$ cat src/rtl/clock_mux_pkg.sv
// Shared definitions for the clock-mux switch controller: FSM encoding,
// response status codes and source select values.
package clock_mux_pkg;

  typedef enum logic [1:0] {
    ST_IDLE   = 2'd0,
    ST_CHECK  = 2'd1,
    ST_SETTLE = 2'd2,
    ST_RESP   = 2'd3
  } state_t;

  localparam logic [1:0] STAT_OK       = 2'b00;
  localparam logic [1:0] STAT_REJECTED = 2'b01;
  localparam logic [1:0] STAT_NOP      = 2'b10;
  localparam logic [1:0] STAT_FAILOVER = 2'b11;

  localparam logic SEL_CLK1 = 1'b0;
  localparam logic SEL_CLK2 = 1'b1;

  // Presence bit of the source addressed by sel.
  function automatic logic src_ok(input logic sel, input logic ok1, input logic ok2);
    return (sel == SEL_CLK2) ? ok2 : ok1;
  endfunction

endpackage

$ cat src/rtl/clock_mux_settle_timer.sv
// Down-counter that times the settle window after a mux select change.
// done is high whenever the count has reached zero.
module clock_mux_settle_timer #(
  parameter int SETTLE_CYCLES = 64
) (
  input  logic clk,
  input  logic rst,
  input  logic load,
  input  logic count,
  output logic done
);

  localparam int CW = (SETTLE_CYCLES > 1) ? $clog2(SETTLE_CYCLES) : 1;
  localparam logic [CW-1:0] LOAD_VAL = CW'(SETTLE_CYCLES - 1);

  logic [CW-1:0] cnt;

  // Load on entry to settle, then step down once per cycle, parking at zero.
  always_ff @(posedge clk) begin
    if (rst)
      cnt <= '0;
    else if (load)
      cnt <= LOAD_VAL;
    else if (count && (cnt != '0))
      cnt <= cnt - 1'b1;
  end

  assign done = (cnt == '0);

endmodule

$ cat src/rtl/clock_mux_switch_ctrl.sv
// Request/response controller for a glitchless two-input clock mux. It
// validates switch requests, drives the mux select, holds a settle window
// after every change and fails over autonomously when the active source dies.
import clock_mux_pkg::*;

module clock_mux_switch_ctrl #(
  parameter int SETTLE_CYCLES = 64,
  parameter bit AUTO_FAILOVER = 1'b1
) (
  input  logic       aclk,
  input  logic       areset,
  input  logic       req_valid,
  output logic       req_ready,
  input  logic       req_sel,
  input  logic       clk1_ok,
  input  logic       clk2_ok,
  output logic       selection,
  output logic       switching,
  output logic       rsp_valid,
  output logic [1:0] rsp_status
);

  state_t state;
  logic   tgt_q;
  logic   fo_take;
  logic   accept;
  logic   check_go;
  logic   tmr_done;

  // Failover wins over a pending request: the active source is gone and the
  // other one is present, so ready is withheld on that cycle.
  assign fo_take   = AUTO_FAILOVER && (state == ST_IDLE) &&
                     !src_ok(selection, clk1_ok, clk2_ok) &&
                      src_ok(~selection, clk1_ok, clk2_ok);
  assign req_ready = (state == ST_IDLE) && !areset && !fo_take;
  assign accept    = req_valid && req_ready;
  assign check_go  = (state == ST_CHECK) && (tgt_q != selection) &&
                     src_ok(tgt_q, clk1_ok, clk2_ok);

  clock_mux_settle_timer #(
    .SETTLE_CYCLES(SETTLE_CYCLES)
  ) u_timer (
    .clk  (aclk),
    .rst  (areset),
    .load (check_go || fo_take),
    .count(state == ST_SETTLE),
    .done (tmr_done)
  );

  // Controller FSM with registered select, settle flag and response.
  always_ff @(posedge aclk) begin
    if (areset) begin
      state      <= ST_IDLE;
      tgt_q      <= SEL_CLK1;
      selection  <= SEL_CLK1;
      switching  <= 1'b0;
      rsp_valid  <= 1'b0;
      rsp_status <= STAT_OK;
    end else begin
      rsp_valid <= 1'b0;
      case (state)
        ST_IDLE: begin
          if (fo_take) begin
            selection  <= ~selection;
            rsp_status <= STAT_FAILOVER;
            switching  <= 1'b1;
            state      <= ST_SETTLE;
          end else if (accept) begin
            tgt_q <= req_sel;
            state <= ST_CHECK;
          end
        end
        ST_CHECK: begin
          if (tgt_q == selection) begin
            rsp_status <= STAT_NOP;
            rsp_valid  <= 1'b1;
            state      <= ST_RESP;
          end else if (!src_ok(tgt_q, clk1_ok, clk2_ok)) begin
            rsp_status <= STAT_REJECTED;
            rsp_valid  <= 1'b1;
            state      <= ST_RESP;
          end else begin
            selection  <= tgt_q;
            rsp_status <= STAT_OK;
            switching  <= 1'b1;
            state      <= ST_SETTLE;
          end
        end
        ST_SETTLE: begin
          if (tmr_done) begin
            switching <= 1'b0;
            rsp_valid <= 1'b1;
            state     <= ST_RESP;
          end
        end
        ST_RESP: state <= ST_IDLE;
        default: state <= ST_IDLE;
      endcase
    end
  end

endmodule
$ cat config.mk
export PLATFORM = ihp-sg13g2
export DESIGN_NAME = clock_mux_switch_ctrl
export DESIGN_NICKNAME = d
export VERILOG_FILES = /design/src/rtl/clock_mux_pkg.sv /design/src/rtl/clock_mux_settle_timer.sv /design/src/rtl/clock_mux_switch_ctrl.sv
export SDC_FILE = /design/constraint.sdc
export NUM_CORES = 1
export LEC_CHECK = 0
export ABC_CLOCK_PERIOD_IN_PS = 900
export BUFFER_PORTS_ARGS = -buffer_cell sg13g2_buf_1
export CORE_MARGIN = 25
export CORE_UTILIZATION = 40
export CTS_CLUSTER_SIZE = 5
export DETAILED_ROUTE_END_ITERATION = 8
export GPL_ROUTABILITY_DRIVEN = 0
export GPL_TIMING_DRIVEN = 0
export PLACE_DENSITY = 0.68
export SLEW_MARGIN = 20
export SYNTH_ARGS = -nofsm -noshare
export SYNTH_HDL_FRONTEND = slang
export SYNTH_SLANG_ARGS = --single-unit
export TNS_END_PERCENT = 20
$ cat constraint.sdc
create_clock -name aclk -period 0.9 [get_ports aclk]
set_input_delay 0.135 -clock aclk [delete_from_list [all_inputs] [get_ports aclk]]
set_output_delay 0.135 -clock aclk [all_outputs]
set_load 0.01 [all_outputs]
* After elaboration in Yosys (flattened, before gate mapping)
Cells that the tools add are included.
** Storage, ports and cells
- Register bits :: 14
- Input port bits :: 6
- Logic and storage cells :: 71
** Operators by class
- $add $sub $neg :: 1
- Equal/unequal tests :: 10
- Mux-type cells :: 28
- Bitwise operators :: 2
- Reductions and logical operators :: 23
** Operators with widths (count)
- two-way mux 1 bit :: 16
- two-way mux 6 bit :: 2
- two-way mux 2 bit :: 5
- logical AND 1 bit :: 8
- one-hot mux 2 bit (4 select lines) :: 1
- zero test 6 bit :: 1
- != test 2 bit, second input constant :: 3
- nonzero test 6 bit :: 1
- subtractor 6 x 1 -> 6 bit, second input constant :: 1
- AND reduction 5 bit :: 1
- equality test 2 bit, second input constant :: 2
- one-hot mux 1 bit (2 select lines) :: 2
- one-hot mux 2 bit (2 select lines) :: 1
- AND reduction 2 bit :: 2
- AND reduction 4 bit :: 1
- nonzero test 2 bit :: 2
- zero test 1 bit :: 3
- != test 3 bit, second input constant :: 1
- one-hot mux 1 bit (3 select lines) :: 1
- AND reduction 3 bit :: 1
- nonzero test 3 bit :: 1
- equality test 2 x 1 -> 1 bit, second input constant :: 1
- zero test 2 bit :: 1
- != test 2 x 1 -> 1 bit, second input constant :: 1
- other kinds (4) :: 5

* Depth between registers and ports, before layout
Gate-level depths: netlist of run 1.
- Depth in word-level cells :: 10
- Mapped depth :: 5

* Hierarchy
Synthesis of run 1 repeated with hierarchy kept, for this count alone.
** Second synthesis, totals
- Cells, all modules :: 114
- Area total of the unflattened synthesis :: 1730.8 µm²
** By module, submodules not included
- clock_mux_switch_ctrl :: instances 1, cells each 70, area an instance 1050.4 µm²
- clock_mux_settle_timer :: instances 1, cells each 44, area an instance 680.4 µm²

* Worst setup path after synthesis of run 1
No wires, ideal clock.
- Path kind :: register to register
- Start point :: register selection
- End point :: register tgt_q
- Setup time :: 0.122 ns
- Data arrival time :: 0.780 ns
- Required time :: 0.778 ns
- Path slack :: -0.002 ns
- Stages on the path, launching flop included :: 6
- Clock period less this slack :: 0.902 ns
- Path through :: dfrbpq_1 buf_16 a21o_1 a21o_2 nor2_2 mux2_1
** Between the ends
- Longest elaborated chain between the ends :: 8
- Elaborated cells between the ends (all ways) :: 10
- Classes of those cells :: mux (2); bitwise (1); reduce/logical (7)
** Ends and longest elaborated chain
- start: declaration :: RTL line clock_mux_switch_ctrl.sv:17 : output logic selection,
- start signal: assignment :: RTL line clock_mux_switch_ctrl.sv:64 : selection <= ~selection;
- start signal: assignment :: RTL line clock_mux_switch_ctrl.sv:83 : selection <= tgt_q;
- two-way mux 1 bit :: RTL line clock_mux_pkg.sv:22 : return (sel == SEL_CLK2) ? ok2 : ok1;
- zero test 1 bit :: RTL line clock_mux_switch_ctrl.sv:33 : !src_ok(selection, clk1_ok, clk2_ok) &&
- logical AND 1 bit :: RTL line clock_mux_switch_ctrl.sv:32 : assign fo_take = AUTO_FAILOVER && (state == ST_IDLE) &&
- logical AND 1 bit * :: RTL line clock_mux_switch_ctrl.sv:33
- zero test 1 bit :: RTL line clock_mux_switch_ctrl.sv:35 : assign req_ready = (state == ST_IDLE) && !areset && !fo_take;
- logical AND 1 bit :: RTL line clock_mux_switch_ctrl.sv:35
- logical AND 1 bit :: RTL line clock_mux_switch_ctrl.sv:36 : assign accept = req_valid && req_ready;
- AND reduction 3 bit (no source line) *
- end signal: assignment :: RTL line clock_mux_switch_ctrl.sv:69 : tgt_q <= req_sel;
- end: declaration :: RTL line clock_mux_switch_ctrl.sv:24 : logic tgt_q;
Every way passes the cells marked *; elsewhere a longest branch is shown, timed or not.
A chain may end at the register's enable or synchronous reset.

* Final worst setup path of run 1
- Start point :: register selection
- End point :: output port req_ready
** Between the ends
- Longest elaborated chain between the ends :: 6
- Elaborated cells between the ends (all ways) :: 7
- Classes of those cells :: mux (2); reduce/logical (5)
** Ends and longest elaborated chain
- two-way mux 1 bit :: RTL line clock_mux_pkg.sv:22
- zero test 1 bit :: RTL line clock_mux_switch_ctrl.sv:33
- logical AND 1 bit :: RTL line clock_mux_switch_ctrl.sv:32
- logical AND 1 bit * :: RTL line clock_mux_switch_ctrl.sv:33
- zero test 1 bit * :: RTL line clock_mux_switch_ctrl.sv:35
- logical AND 1 bit * :: RTL line clock_mux_switch_ctrl.sv:35
- end: declaration :: RTL line clock_mux_switch_ctrl.sv:13 : output logic req_ready,
Marks and branches as above.

==> results of run 1 <==
-- cells in the mapped netlist --
master and n:
sg13g2_and2_1 2, sg13g2_or3_1 1, sg13g2_tiehi 1, sg13g2_nand2b_1 3, sg13g2_nor2_1 5, sg13g2_buf_8 1, sg13g2_a22oi_1 1, sg13g2_nor4_2 4
sg13g2_a21oi_1 14, sg13g2_a21o_1 1, sg13g2_a21oi_2 1, sg13g2_mux2_1 3, sg13g2_a221oi_1 4, sg13g2_buf_1 2, sg13g2_buf_16 1, sg13g2_nand3_1 2
sg13g2_dfrbpq_1 14, sg13g2_nand3b_1 2, sg13g2_o21ai_1 8, sg13g2_a21o_2 1, sg13g2_inv_1 9, sg13g2_nor3_1 1, sg13g2_nand2_1 2, sg13g2_nor4_1 1
sg13g2_nor2_2 1, sg13g2_buf_2 1, sg13g2_and4_1 1, sg13g2_or2_1 4, sg13g2_xor2_1 1, sg13g2_nor2b_2 1, sg13g2_nor2b_1 8
-- power by group --
group          switching [mW]  internal [mW]  total (mW)
clock network           0.133         0.0798       0.213
registers               0.107           1.08        1.19
logic                   0.417          0.430       0.847
total                   0.656           1.59        2.25
-- flip-flops by register name, summed over array words and instances (netlist names) --
| signal | flops |
|---|---|
| rsp_valid | 1 |
| switching | 1 |
| tgt_q | 1 |
| rsp_status | 2 |
| selection | 1 |
| u_timer.cnt | 6 |
| state | 2 |
-- cell type report --
class,count,area (sq um)
buffer,4,47.2
clock buffer,4,34.5
fill,235,1830
inverter,9,49.0
multi-input combinational,72,811
sequential,14,691
tie,14,102
timing repair buffer,27,240
-- path summary, 6_finish.rpt --
kind,start,to,slack (ps),depth (start not counted)
worst max-delay path,selection,req_ready,-120,5
worst min-delay path,areset,u_timer.cnt[1],100,2
worst max register to register,selection,tgt_q,-100,6
worst min register to register,rsp_status[1],rsp_status[1],320,2
-- cells in the final DEF (no fill, tap or decap), types with 4 or more instances in the layout --
| master | instances |
|---|---|
| sg13g2_nor4_2 | 4 |
| sg13g2_a221oi_1 | 4 |
| sg13g2_o21ai_1 | 8 |
| sg13g2_nor2_1 | 4 |
| sg13g2_a21oi_1 | 12 |
| sg13g2_buf_2 | 6 |
| sg13g2_buf_1 | 25 |
| sg13g2_inv_1 | 9 |
| sg13g2_dfrbpq_1 | 11 |
| sg13g2_tiehi | 14 |
| sg13g2_or2_1 | 4 |
| sg13g2_nor2b_1 | 7 |
-- per-layer routing --
layer   global-route usage (%)  vias up  wire length, microns
Metal1                       -      437                     -
Metal2                    8.97      365                  1550
Metal3                    5.05       37                  1260
Metal4                       0        0                   166
Metal5                       0        -                     0
-- worst max-delay path, stage by stage (launching register included) --
cell and delay (ps):
sg13g2_dfrbpq_2 230, sg13g2_buf_8 90, sg13g2_a21o_1 120, sg13g2_a21o_2 140
sg13g2_nor2_2 50, sg13g2_buf_2 90
-- what timing repair did --
action	in CTS	in global routing
setup buffers	7	6
pin swaps	10	4
setup endpoints to repair	15	15
gates resized for setup	15	4
-- kinds of logic (layout without fill, tap and decap cells) --
kind of cell              after synthesis  in the layout
AOI/OAI and AO/OA                      30             30
buffers and inverters                  14             44
muxes                                   3              3
other                                   1             14
DFF                                    14             14
xor gates and xnor gates                1              1
and+or+nand+nor                        38             38
==> out/results.ini, run 1 <==
[run_status]
run_status = finished, violations left
violations = setup timing

[floorplanning]
die_height_microns = 114
initial_utilization_pct = 42.6
num_rows = 16
die_w_microns = 114
fp.coreArea_sq_um = 3800
floorplan.tapcells = 0
top_level_ports = 12
floorplan.die_area_sq_um = 12900

[timing]
setup_ws_ps = -125
setup_tns_ps = -741
fanout_violations = 0
final-setup-viol-count = 12
rsz_0062_raised_after_global_routing = true
hold_slack_ps = 103
final_report_hold_violation_count = 0
period_minus_slack_ps = 1020
slew-limit-headroom_pct = 92.4
fin_skew_ps = 2.32
final.period_utilization_pct = 114
achievable-frequency_ghz = 0.976
final-max-slew-violation-count = 0
worst-slew-pin-transition_ps = 191

[finish]
fin_nets = 151
final_util_pct = 51.9
synthToLayoutAreaGrowth_pct = 21.8
fraction_of_final_layout_cells_sized_beyond_drive_strength_1_pct = 18.1
antenna_cells_inserted = 0
fin_cells = 144
design_area_sq_um = 1970

[power]
powerDensity_nw_per_um2 = 1140
total_leakage_power_nw = 121
fin_total_pwr_mw = 2.25
irDropWorstVdd_mv = 6.52

[route]
antenna_left = 0
detail_route.wl_per_cell_microns = 20.7
detail_route.vias_per_cell = 5.83
postRouteWirelength_mm = 2.98
drt_pre_antenna_iters = 4
route.detailed.drc = 0
detailroute.via_count = 839
dr.first_iter.drc_count = 85

[flow_run]
max_cap_violations = 0

[setup_path]
worst_setup_path_start_kind = flip-flop
cp-end-kind = output pin
timing.critical_path.required_ps = 760
critPathKind = reg2out
critical_path.max_fanout = 8
timing.critical_path.arrival_ps = 890

[placed_design]
dpl.cell_count = 129
placement.io_buffers = 10
post_dp_cell_area_sq_um = 1830
dp_worst_setup_slack_ps = -188
dpl.hpwl_mm = 2.20

[yosys]
synthDominantCellAreaShare_pct = 42.3
synth_top_area_cells = sg13g2_dfrbpq_1, sg13g2_a21oi_1, sg13g2_nor4_2, sg13g2_nor2b_1, sg13g2_o21ai_1
synth.cell_area_sq_um = 1620
synth.ff_latch_count = 14
synthesized_area_fraction_occupied_by_ao_oa_aoi_and_oai_cells_pct = 19.1
synth_xor_xnor_area_share_pct = 0.896
synth.mux.area_fraction_pct = 3.36
register_area_share_after_synthesis_pct = 42.3
synth.distinct_cells = 31
synthesis.instances = 101
postSynthAreaPerCell_sq_um = 16.0
combinational_family_with_the_most_area_after_synthesis = simple AND/OR/NAND/NOR gates
synth_simple_gate_area_share_pct = 25.1
ys.warnings.count = 1
post-synth-top-area-cell = sg13g2_dfrbpq_1

[clock_tree]
clk_latency_ps = 180
clock-root-buffer = sg13g2_buf_2
tritoncts = built
cts-buffers-inserted = 3
cts.sinks = 14
cts.clk_slew.worst_paths_ps = 80
clk_path_buf_depth = 2
cts.htree.levels = 1
cts-hold-fix-buffers = 0

[grt]
overflow = 0
global_route.usage.total_pct = 3.39
antenna_violations_before_repair = 0
grt_pass1_wl_mm = 4.82
number_of_global_route_vias_before_repair = 831
grt_start_max_net_pins = 9

[hold_path]
min_path_type = in2reg

Power figures use the tool's default switching activity.
==> inputs of run 2 (changes only) <==
- ABC_AREA: unset -> 1
- CORE_AREA: unset -> 25 25 88 91
- CORE_MARGIN: 25 -> unset
- CORE_UTILIZATION: 40 -> unset
- DIE_AREA: unset -> 0 0 113 116
- PLACE_DENSITY: 0.68 -> 0.67
==> run 2 against run 1 <==
Effect of this change:
- the flow still finishes with violations (setup timing)
- combinational power increased by 84%
- sequential power increased by 11%
- core utilization increased by 0.26 points
- worst hold slack improved by 4.0 ps
- global-route usage increased by 0.081 points
- synthesized cell count increased by 7.9%
- sequential cell count unchanged
- final cell count increased by 13%
- design area increased by 6.0%
- critical path type unchanged
==> out/results.ini, run 2 <==
[run_status]
run_status = finished, violations left
violations = setup timing

[finish]
largest_register = u_timer.cnt
fraction_of_final_layout_cells_sized_beyond_drive_strength_1_pct = 30.7  ; +13 points
layout.cells.most_common = sg13g2_buf_1
fin_cells = 163  ; +13%
fin_nets = 170  ; +13%
synthToLayoutAreaGrowth_pct = 37.9
antenna_cells_inserted = 0  ; unchanged
biggest_registers_after_layout = u_timer.cnt x6, rsp_status x2, state x2
largest_register_ff_count = 6  ; unchanged
most-common-layout-cells = sg13g2_buf_1, sg13g2_nand2_1, sg13g2_tiehi

[yosys]
postSynthAreaPerCell_sq_um = 13.9  ; -13%
synth.distinct_cells = 21  ; -32%
ys.warnings.count = 1  ; unchanged
ys_top_cells_by_count = sg13g2_nand2_1, sg13g2_a21oi_1, sg13g2_dfrbpq_1, sg13g2_inv_1
post-synth-top-area-cell = sg13g2_dfrbpq_1
yosysMostFrequentCell = sg13g2_nand2_1
synthDominantCellAreaShare_pct = 45.2  ; +2.9 points
register_area_share_after_synthesis_pct = 45.2  ; +2.9 points
ys_dominant_reg_cell = sg13g2_dfrbpq_1
synth_top_area_cells = sg13g2_dfrbpq_1, sg13g2_nand2_1, sg13g2_a21oi_1, sg13g2_nand3_1, sg13g2_nor2_1
synth.cell_area_sq_um = 1520  ; -6.4%
synth.ff_latch_count = 14  ; unchanged
synthesis.instances = 109  ; +7.9%

[clock_tree]
cts-buffers-inserted = 3  ; unchanged
cts.htree.levels = 1  ; unchanged
clk_path_buf_depth = 2  ; unchanged
tritoncts = built
cts.sinks = 14  ; unchanged
cts-hold-fix-buffers = 0  ; unchanged
cts.clk_slew.worst_paths_ps = 90  ; about the same
clock-root-buffer = sg13g2_buf_2
clk_latency_ps = 180  ; about the same

[floorplanning]
die_w_microns = 113  ; -0.57%
die_height_microns = 116  ; +2.1%
initial_utilization_pct = 37.8  ; -4.8 points
num_rows = 17  ; +1
floorplan.tapcells = 0  ; unchanged
top_level_ports = 12  ; unchanged
floorplan.die_area_sq_um = 13100  ; +1.5%
fp.coreArea_sq_um = 4010  ; +5.4%

[setup_path]
setup_slack_on_the_worst_flop_to_flop_path_ps = -140  ; -40 ps
timing.critical_path.arrival_ps = 910  ; +20 ps
cp-end-kind = output pin
timing.critical_path.required_ps = 760  ; about the same
worst_setup_path_start_kind = flip-flop
critPathKind = reg2out
critical_path.max_fanout = 3  ; -5

[power]
irDropWorstVdd_mv = 9.22  ; +41%
powerDensity_nw_per_um2 = 1480  ; +30%
fin_total_pwr_mw = 3.10  ; +38%
total_leakage_power_nw = 130  ; +7.2%

[grt]
grt_pass1_wl_mm = 5.00  ; +3.7%
overflow = 0  ; unchanged
global_route.usage.total_pct = 3.47  ; +0.081 points
antenna_violations_before_repair = 0  ; unchanged
grt_start_max_net_pins = 9  ; unchanged
number_of_global_route_vias_before_repair = 830  ; -0.12%

[route]
postRouteWirelength_mm = 3.23  ; +8.5%
detail_route.vias_per_cell = 5.12  ; -12%
drt_pre_antenna_iters = 4  ; unchanged
detail_route.wl_per_cell_microns = 19.8  ; -4.2%
dr.first_iter.drc_count = 83  ; -2.4%
detailroute.via_count = 835  ; -0.48%
route.detailed.drc = 0  ; unchanged
antenna_left = 0  ; unchanged

[timing]
setup_ws_ps = -144  ; -18.9 ps
achievable-frequency_ghz = 0.958  ; -1.8%
final.period_utilization_pct = 116  ; +2.1 points
final-max-slew-violation-count = 0  ; unchanged
fin_skew_ps = 2.49  ; +0.174 ps
slew-limit-headroom_pct = 92.5  ; +0.11 points
hold_slack_ps = 107  ; +4.02 ps
fanout_violations = 0  ; unchanged
final_report_hold_violation_count = 0  ; unchanged
worst-slew-pin-transition_ps = 189  ; -2.64 ps
final-setup-viol-count = 13  ; +1
period_minus_slack_ps = 1040  ; +18.9 ps
setup_tns_ps = -1230  ; -489 ps
rsz_0062_raised_after_global_routing = true

[hold_path]
min_path_type = in2reg

[placed_design]
dp_worst_setup_slack_ps = -331  ; -143 ps
placement.io_buffers = 11  ; +1
dpl.hpwl_mm = 2.15  ; -2.5%
dpl.cell_count = 135  ; +4.7%

[flow_run]
max_cap_violations = 0  ; unchanged

-- run 2: cell count changes after synthesis, moves of 3 or more --
cell and change:
sg13g2_nor2b_1 -7, sg13g2_nand3_1 +7, sg13g2_nand2_1 +21, sg13g2_xnor2_1 +3
sg13g2_nor2_2 +4, sg13g2_or2_1 -4, sg13g2_nand2_2 +4, sg13g2_nor2_1 +4
sg13g2_nor4_2 -4, sg13g2_a221oi_1 -4, sg13g2_o21ai_1 -6, sg13g2_mux2_1 -3
-- run 2: cells by family (layout without fill, tap and decap cells) --
kind of cell              Yosys count  after routing  synth area share, %
DFF                                14             14                 45.2
buffers and inverters              14             55                 6.46
AOI/OAI and AO/OA                  17             17                 10.2
and+or+nand+nor                    58             58                 32.9
other                               1             14                0.478
xor gates and xnor gates            5              5                 4.78
-- run 2: path summary, 6_finish.rpt --
check,start,endpoint,depth (start not counted)
max,state[1],req_ready,5
max reg2reg,state[1],u_timer.cnt[4],10
min,req_sel,tgt_q,3
min reg2reg,switching,switching,2
-- run 2: cell type report --
class	count	area (sq um)
clock buffers	4	34.5
fillers	242	1920
plain buffers	2	30.8
flip-flops and latches	14	699
inverters	12	78.0
multi-input cells	80	800
tie cells	14	102
repair buffers	37	348
-- run 2: per-layer routing --
| layer | part of all wire, % | track usage [%] | routed length [microns] |
|---|---|---|---|
| Metal2 | 59 | 8.90 | 1920 |
| Metal3 | 36 | 4.90 | 1160 |
| Metal4 | 4.6 | 0.527 | 147 |
| Metal5 | 0 | 0 | 0 |
-- run 2: power breakdown --
part | internal, mW | switching, mW
clock | 0.0798 | 0.137
sequential | 1.19 | 0.131
combinational | 0.756 | 0.808
total | 2.02 | 1.08
-- run 2: worst max-delay path, stage by stage (launching register included) --
cell	delay [ps]
sg13g2_dfrbpq_2	220
sg13g2_inv_4	30
sg13g2_nand2_2	70
sg13g2_nand3b_1	190
sg13g2_nor2_2	110
sg13g2_buf_2	100
-- run 2: through the flow --
step / area, sq um / utilization [%]
floorplan: 1620 / -
global placement: 1700 / 42.4
detailed placement: 1710 / 42.8
CTS: 1950 / 48.7
global route: 2090 / 52.2
finish: 2090 / 52.2
-- run 2: what timing repair did --
item | CTS | global route
setup buffers | 14 | 12
resized for setup | 21 | 13
pin swaps | 11 | 13
setup endpoints to repair | 13 | 14
==> inputs of run 3 (changes only) <==
- CORE_AREA: 25 25 88 91 -> unset
- CORE_MARGIN: unset -> 25
- CORE_UTILIZATION: unset -> 40
- DIE_AREA: 0 0 113 116 -> unset
- PLACE_DENSITY: 0.67 -> 0.69
- SYNTH_HIERARCHICAL: unset -> 1
==> run 3 against run 2 <==
Effect of this change:
- the flow still finishes with violations (setup timing)
- combinational power about the same
- fmax up 0.42%
- first-iteration DRC count increased by 9.6%
- non-clock buffer count decreased by 7
- design area is 5.6% lower
- clock power is 3% lower
- synthesized cell count grew 8.3%
- largest power group unchanged
==> out/results.ini, run 3 <==
[run_status]
run_status = finished, violations left
violations = setup timing

[floorplanning]
num_rows = 16  ; -1
floorplan.die_area_sq_um = 12600  ; -4.1%
fp.coreArea_sq_um = 3720  ; -7.3%
initial_utilization_pct = 41.6  ; +3.7 points
top_level_ports = 12  ; unchanged
floorplan.tapcells = 0  ; unchanged
die_height_microns = 112  ; -3.3%
die_w_microns = 112  ; -0.77%

[timing]
final.period_utilization_pct = 115  ; -0.49 points
final-max-slew-violation-count = 0  ; unchanged
fanout_violations = 0  ; unchanged
final-setup-viol-count = 11  ; -2
rsz_0062_raised_after_global_routing = true
setup_ws_ps = -139  ; +4.41 ps
hold_slack_ps = 128  ; +20.7 ps
final_report_hold_violation_count = 0  ; unchanged
slew-limit-headroom_pct = 92.0  ; -0.43 points
fin_skew_ps = 6.65  ; +4.16 ps
period_minus_slack_ps = 1040  ; -4.41 ps
achievable-frequency_ghz = 0.962  ; +0.42%
worst-slew-pin-transition_ps = 199  ; +10.8 ps

[finish]
largest_register = u_timer/cnt
layout.cells.most_common = sg13g2_buf_1
final_util_pct = 53.1  ; +0.95 points
fin_cells = 166  ; +1.8%
fin_nets = 173  ; +1.8%
fraction_of_final_layout_cells_sized_beyond_drive_strength_1_pct = 24.1  ; -6.6 points
antenna_cells_inserted = 0  ; unchanged
largest_register_ff_count = 6  ; unchanged
design_area_sq_um = 1970  ; -5.6%
biggest_registers_after_layout = u_timer/cnt x6, rsp_status x2, state x2
most-common-layout-cells = sg13g2_buf_1, sg13g2_nand2_1, sg13g2_inv_1, sg13g2_tiehi, sg13g2_nor2_1
synthToLayoutAreaGrowth_pct = 27.8
num-fill-cells = 227  ; -6.2%

[yosys]
ys_top_cells_by_count = sg13g2_nand2_1, sg13g2_inv_1, sg13g2_nor2_1, sg13g2_dfrbpq_1, sg13g2_a21oi_1
postSynthAreaPerCell_sq_um = 13.1  ; -6.0%
ys.warnings.count = 4  ; +3
yosysMostFrequentCell = sg13g2_nand2_1
synth.cell_area_sq_um = 1540  ; +1.8%
ys_dominant_reg_cell = sg13g2_dfrbpq_1
synthDominantCellAreaShare_pct = 44.4  ; -0.80 points
synth_top_area_cells = sg13g2_dfrbpq_1, sg13g2_nand2_1, sg13g2_nor2_1, sg13g2_inv_1, sg13g2_a21oi_1
synth.ff_latch_count = 14  ; unchanged
post-synth-top-area-cell = sg13g2_dfrbpq_1
synth.distinct_cells = 22  ; +4.8%
synthesis.instances = 118  ; +8.3%
register_area_share_after_synthesis_pct = 44.4  ; -0.80 points

[power]
switching_share_pct = 36.1  ; +1.3 points
power.combinational.fraction_pct = 49.6  ; -0.9 points
total_leakage_power_nw = 115  ; -11%
clkPwrFrac_pct = 6.8  ; -0.2 points
p_int_mw = 1.97  ; -2.5%
pwr-share-seq_pct = 43.6  ; +1.1 points
powerDensity_nw_per_um2 = 1560  ; +5.5%
irDropWorstVdd_mv = 7.13  ; -23%
total_switching_power_mw = 1.11  ; +3.4%

[setup_path]
setup_slack_on_the_worst_flop_to_flop_path_ps = -140  ; about the same
worst_r2r_path_depth = 9  ; -1
cp-end-kind = flip-flop
critPathKind = reg2reg
slowest_stage = sg13g2_dfrbpq_2
worstPathCellList = xor2_1, nand2_1, nand2_2, nor2b_2, inv_2, nand2_2, nand2_2, nand2_2, nor2_1
r2r_end = u_timer/cnt[2]
cp_common_cell = sg13g2_nand2_2
critical-path-max-stage-delay_ps = 230  ; about the same
reg2reg_from = tgt_q
timing.critical_path.arrival_ps = 1120  ; +210 ps
worst_setup_path_start_kind = flip-flop
crit_path_end = u_timer/cnt[2]
crit_start = tgt_q
critical_path.max_fanout = 5  ; +2
timing.critical_path.required_ps = 980  ; +220 ps

[placed_design]
dp_worst_setup_slack_ps = -302  ; +29.7 ps
dpl.cell_count = 143  ; +5.9%
post_dp_cell_area_sq_um = 1740  ; +1.3%
placement.io_buffers = 11  ; unchanged
dpl.hpwl_mm = 2.08  ; -3.2%

[grt]
antenna_violations_before_repair = 0  ; unchanged
grt_pass1_wl_mm = 4.87  ; -2.6%
grt_start_max_net_pins = 9  ; unchanged
overflow = 0  ; unchanged
global_route.usage.total_pct = 3.43  ; -0.042 points
number_of_global_route_vias_before_repair = 819  ; -1.3%

[clock_tree]
cts.htree.levels = 1  ; unchanged
cts.clk_slew.worst_paths_ps = 90  ; about the same
clk_latency_ps = 180  ; about the same
cts-hold-fix-buffers = 0  ; unchanged
clock-root-buffer = sg13g2_buf_2
clk_path_buf_depth = 2  ; unchanged
cts-buffers-inserted = 3  ; unchanged
cts.sinks = 14  ; unchanged
tritoncts = built

[route]
postRouteWirelength_mm = 2.98  ; -7.8%
route.detailed.drc = 0  ; unchanged
detail_route.wl_per_cell_microns = 17.9  ; -9.5%
detail_route.vias_per_cell = 5.38  ; +5.0%
dr.first_iter.drc_count = 91  ; +9.6%
drt_pre_antenna_iters = 4  ; unchanged
detailroute.via_count = 893  ; +6.9%
antenna_left = 0  ; unchanged

[hold_path]
min_path_type = in2reg

[flow_run]
max_cap_violations = 0  ; unchanged

-- run 3: cell count changes in the layout (fill, tap and decap cells not counted), moves of 3 or more --
| cell | change |
|---|---|
| sg13g2_a21oi_1 | -3 |
| sg13g2_nand2_2 | -3 |
| sg13g2_nor2_1 | +6 |
| sg13g2_nand2_1 | +10 |
| sg13g2_buf_1 | -5 |
| sg13g2_o21ai_1 | +3 |
| sg13g2_nand3_1 | -3 |
| sg13g2_a21oi_2 | -4 |
| sg13g2_nor2_2 | -3 |
| sg13g2_inv_1 | +5 |
-- run 3: logic make-up after synthesis --
family                    Yosys count  share of synthesized area [%]
DFF                                14                           44.4
buffers and inverters              17                           6.35
other                               2                          0.940
xor gates and xnor gates            2                           1.88
and+or+nand+nor                    69                           37.6
AOI/OAI and AO/OA                  14                           8.81
-- run 3: per-stage QoR --
step | total power [mW] | setup TNS, ps
global placement | 2.42 | -1800
CTS | 2.94 | -833
global route | 3.31 | -2060
detailed placement | 2.47 | -1970
floorplan | 2.19 | -323
finish | 3.08 | -1210
-- run 3: cell type report --
| type | count | area, sq um | area share [%] |
|---|---|---|---|
| Timing Repair Buffer | 32 | 259 | 13.1 |
| Tie cell | 14 | 102 | 5.15 |
| Inverter | 17 | 102 | 5.15 |
| Multi-Input combinational cell | 85 | 778 | 39.4 |
| Sequential cell | 14 | 699 | 35.4 |
| Clock buffer | 4 | 34.5 | 1.75 |
-- run 3: worst max-delay path: cells and delay by family, from the launching register on --
| kind | cells | cell delay, ps |
|---|---|---|
| simple gates | 7 | 490 |
| xor+xnor | 1 | 150 |
| flops | 1 | 230 |
| buf+inv | 1 | 70 |
-- run 3: layer usage --
layer | global-route usage [%] | routed length, microns | vias up
Metal1 | - | - | 463
Metal4 | 0 | 141 | 0
Metal2 | 10.1 | 1730 | 398
Metal3 | 4.35 | 1110 | 32
Metal5 | 0 | 0 | -
-- run 3: power by group through the flow --
stage	sequential [mW]	clock (mW)	combinational [mW]
5_1_grt	1.36	0.246	1.71
4_1_cts	1.33	0.225	1.38
3_3_place_gp	1.34	0	1.08
6_report	1.34	0.210	1.53
3_5_place_dp	1.35	0	1.12
2_1_floorplan	1.35	0	0.845
-- run 3: what timing repair did --
item                       in CTS  in global routing
pin swaps                       6                  4
setup endpoints to repair      13                 12
gates cloned                    0                  0
resized for setup              18                  3
setup buffers                  17                  2
-- run 3: how the worst min path moves through the flow --
stage	startpoint	to	slack, ps	cells after the start
floorplan	areset	switching	180	1
global placement	rsp_status[0]	rsp_status[0]	280	2
detailed placement	rsp_status[0]	rsp_status[0]	280	2
CTS	req_sel	tgt_q	120	3
global route	req_sel	tgt_q	120	3
finish	areset	u_timer/cnt[4]	130	2
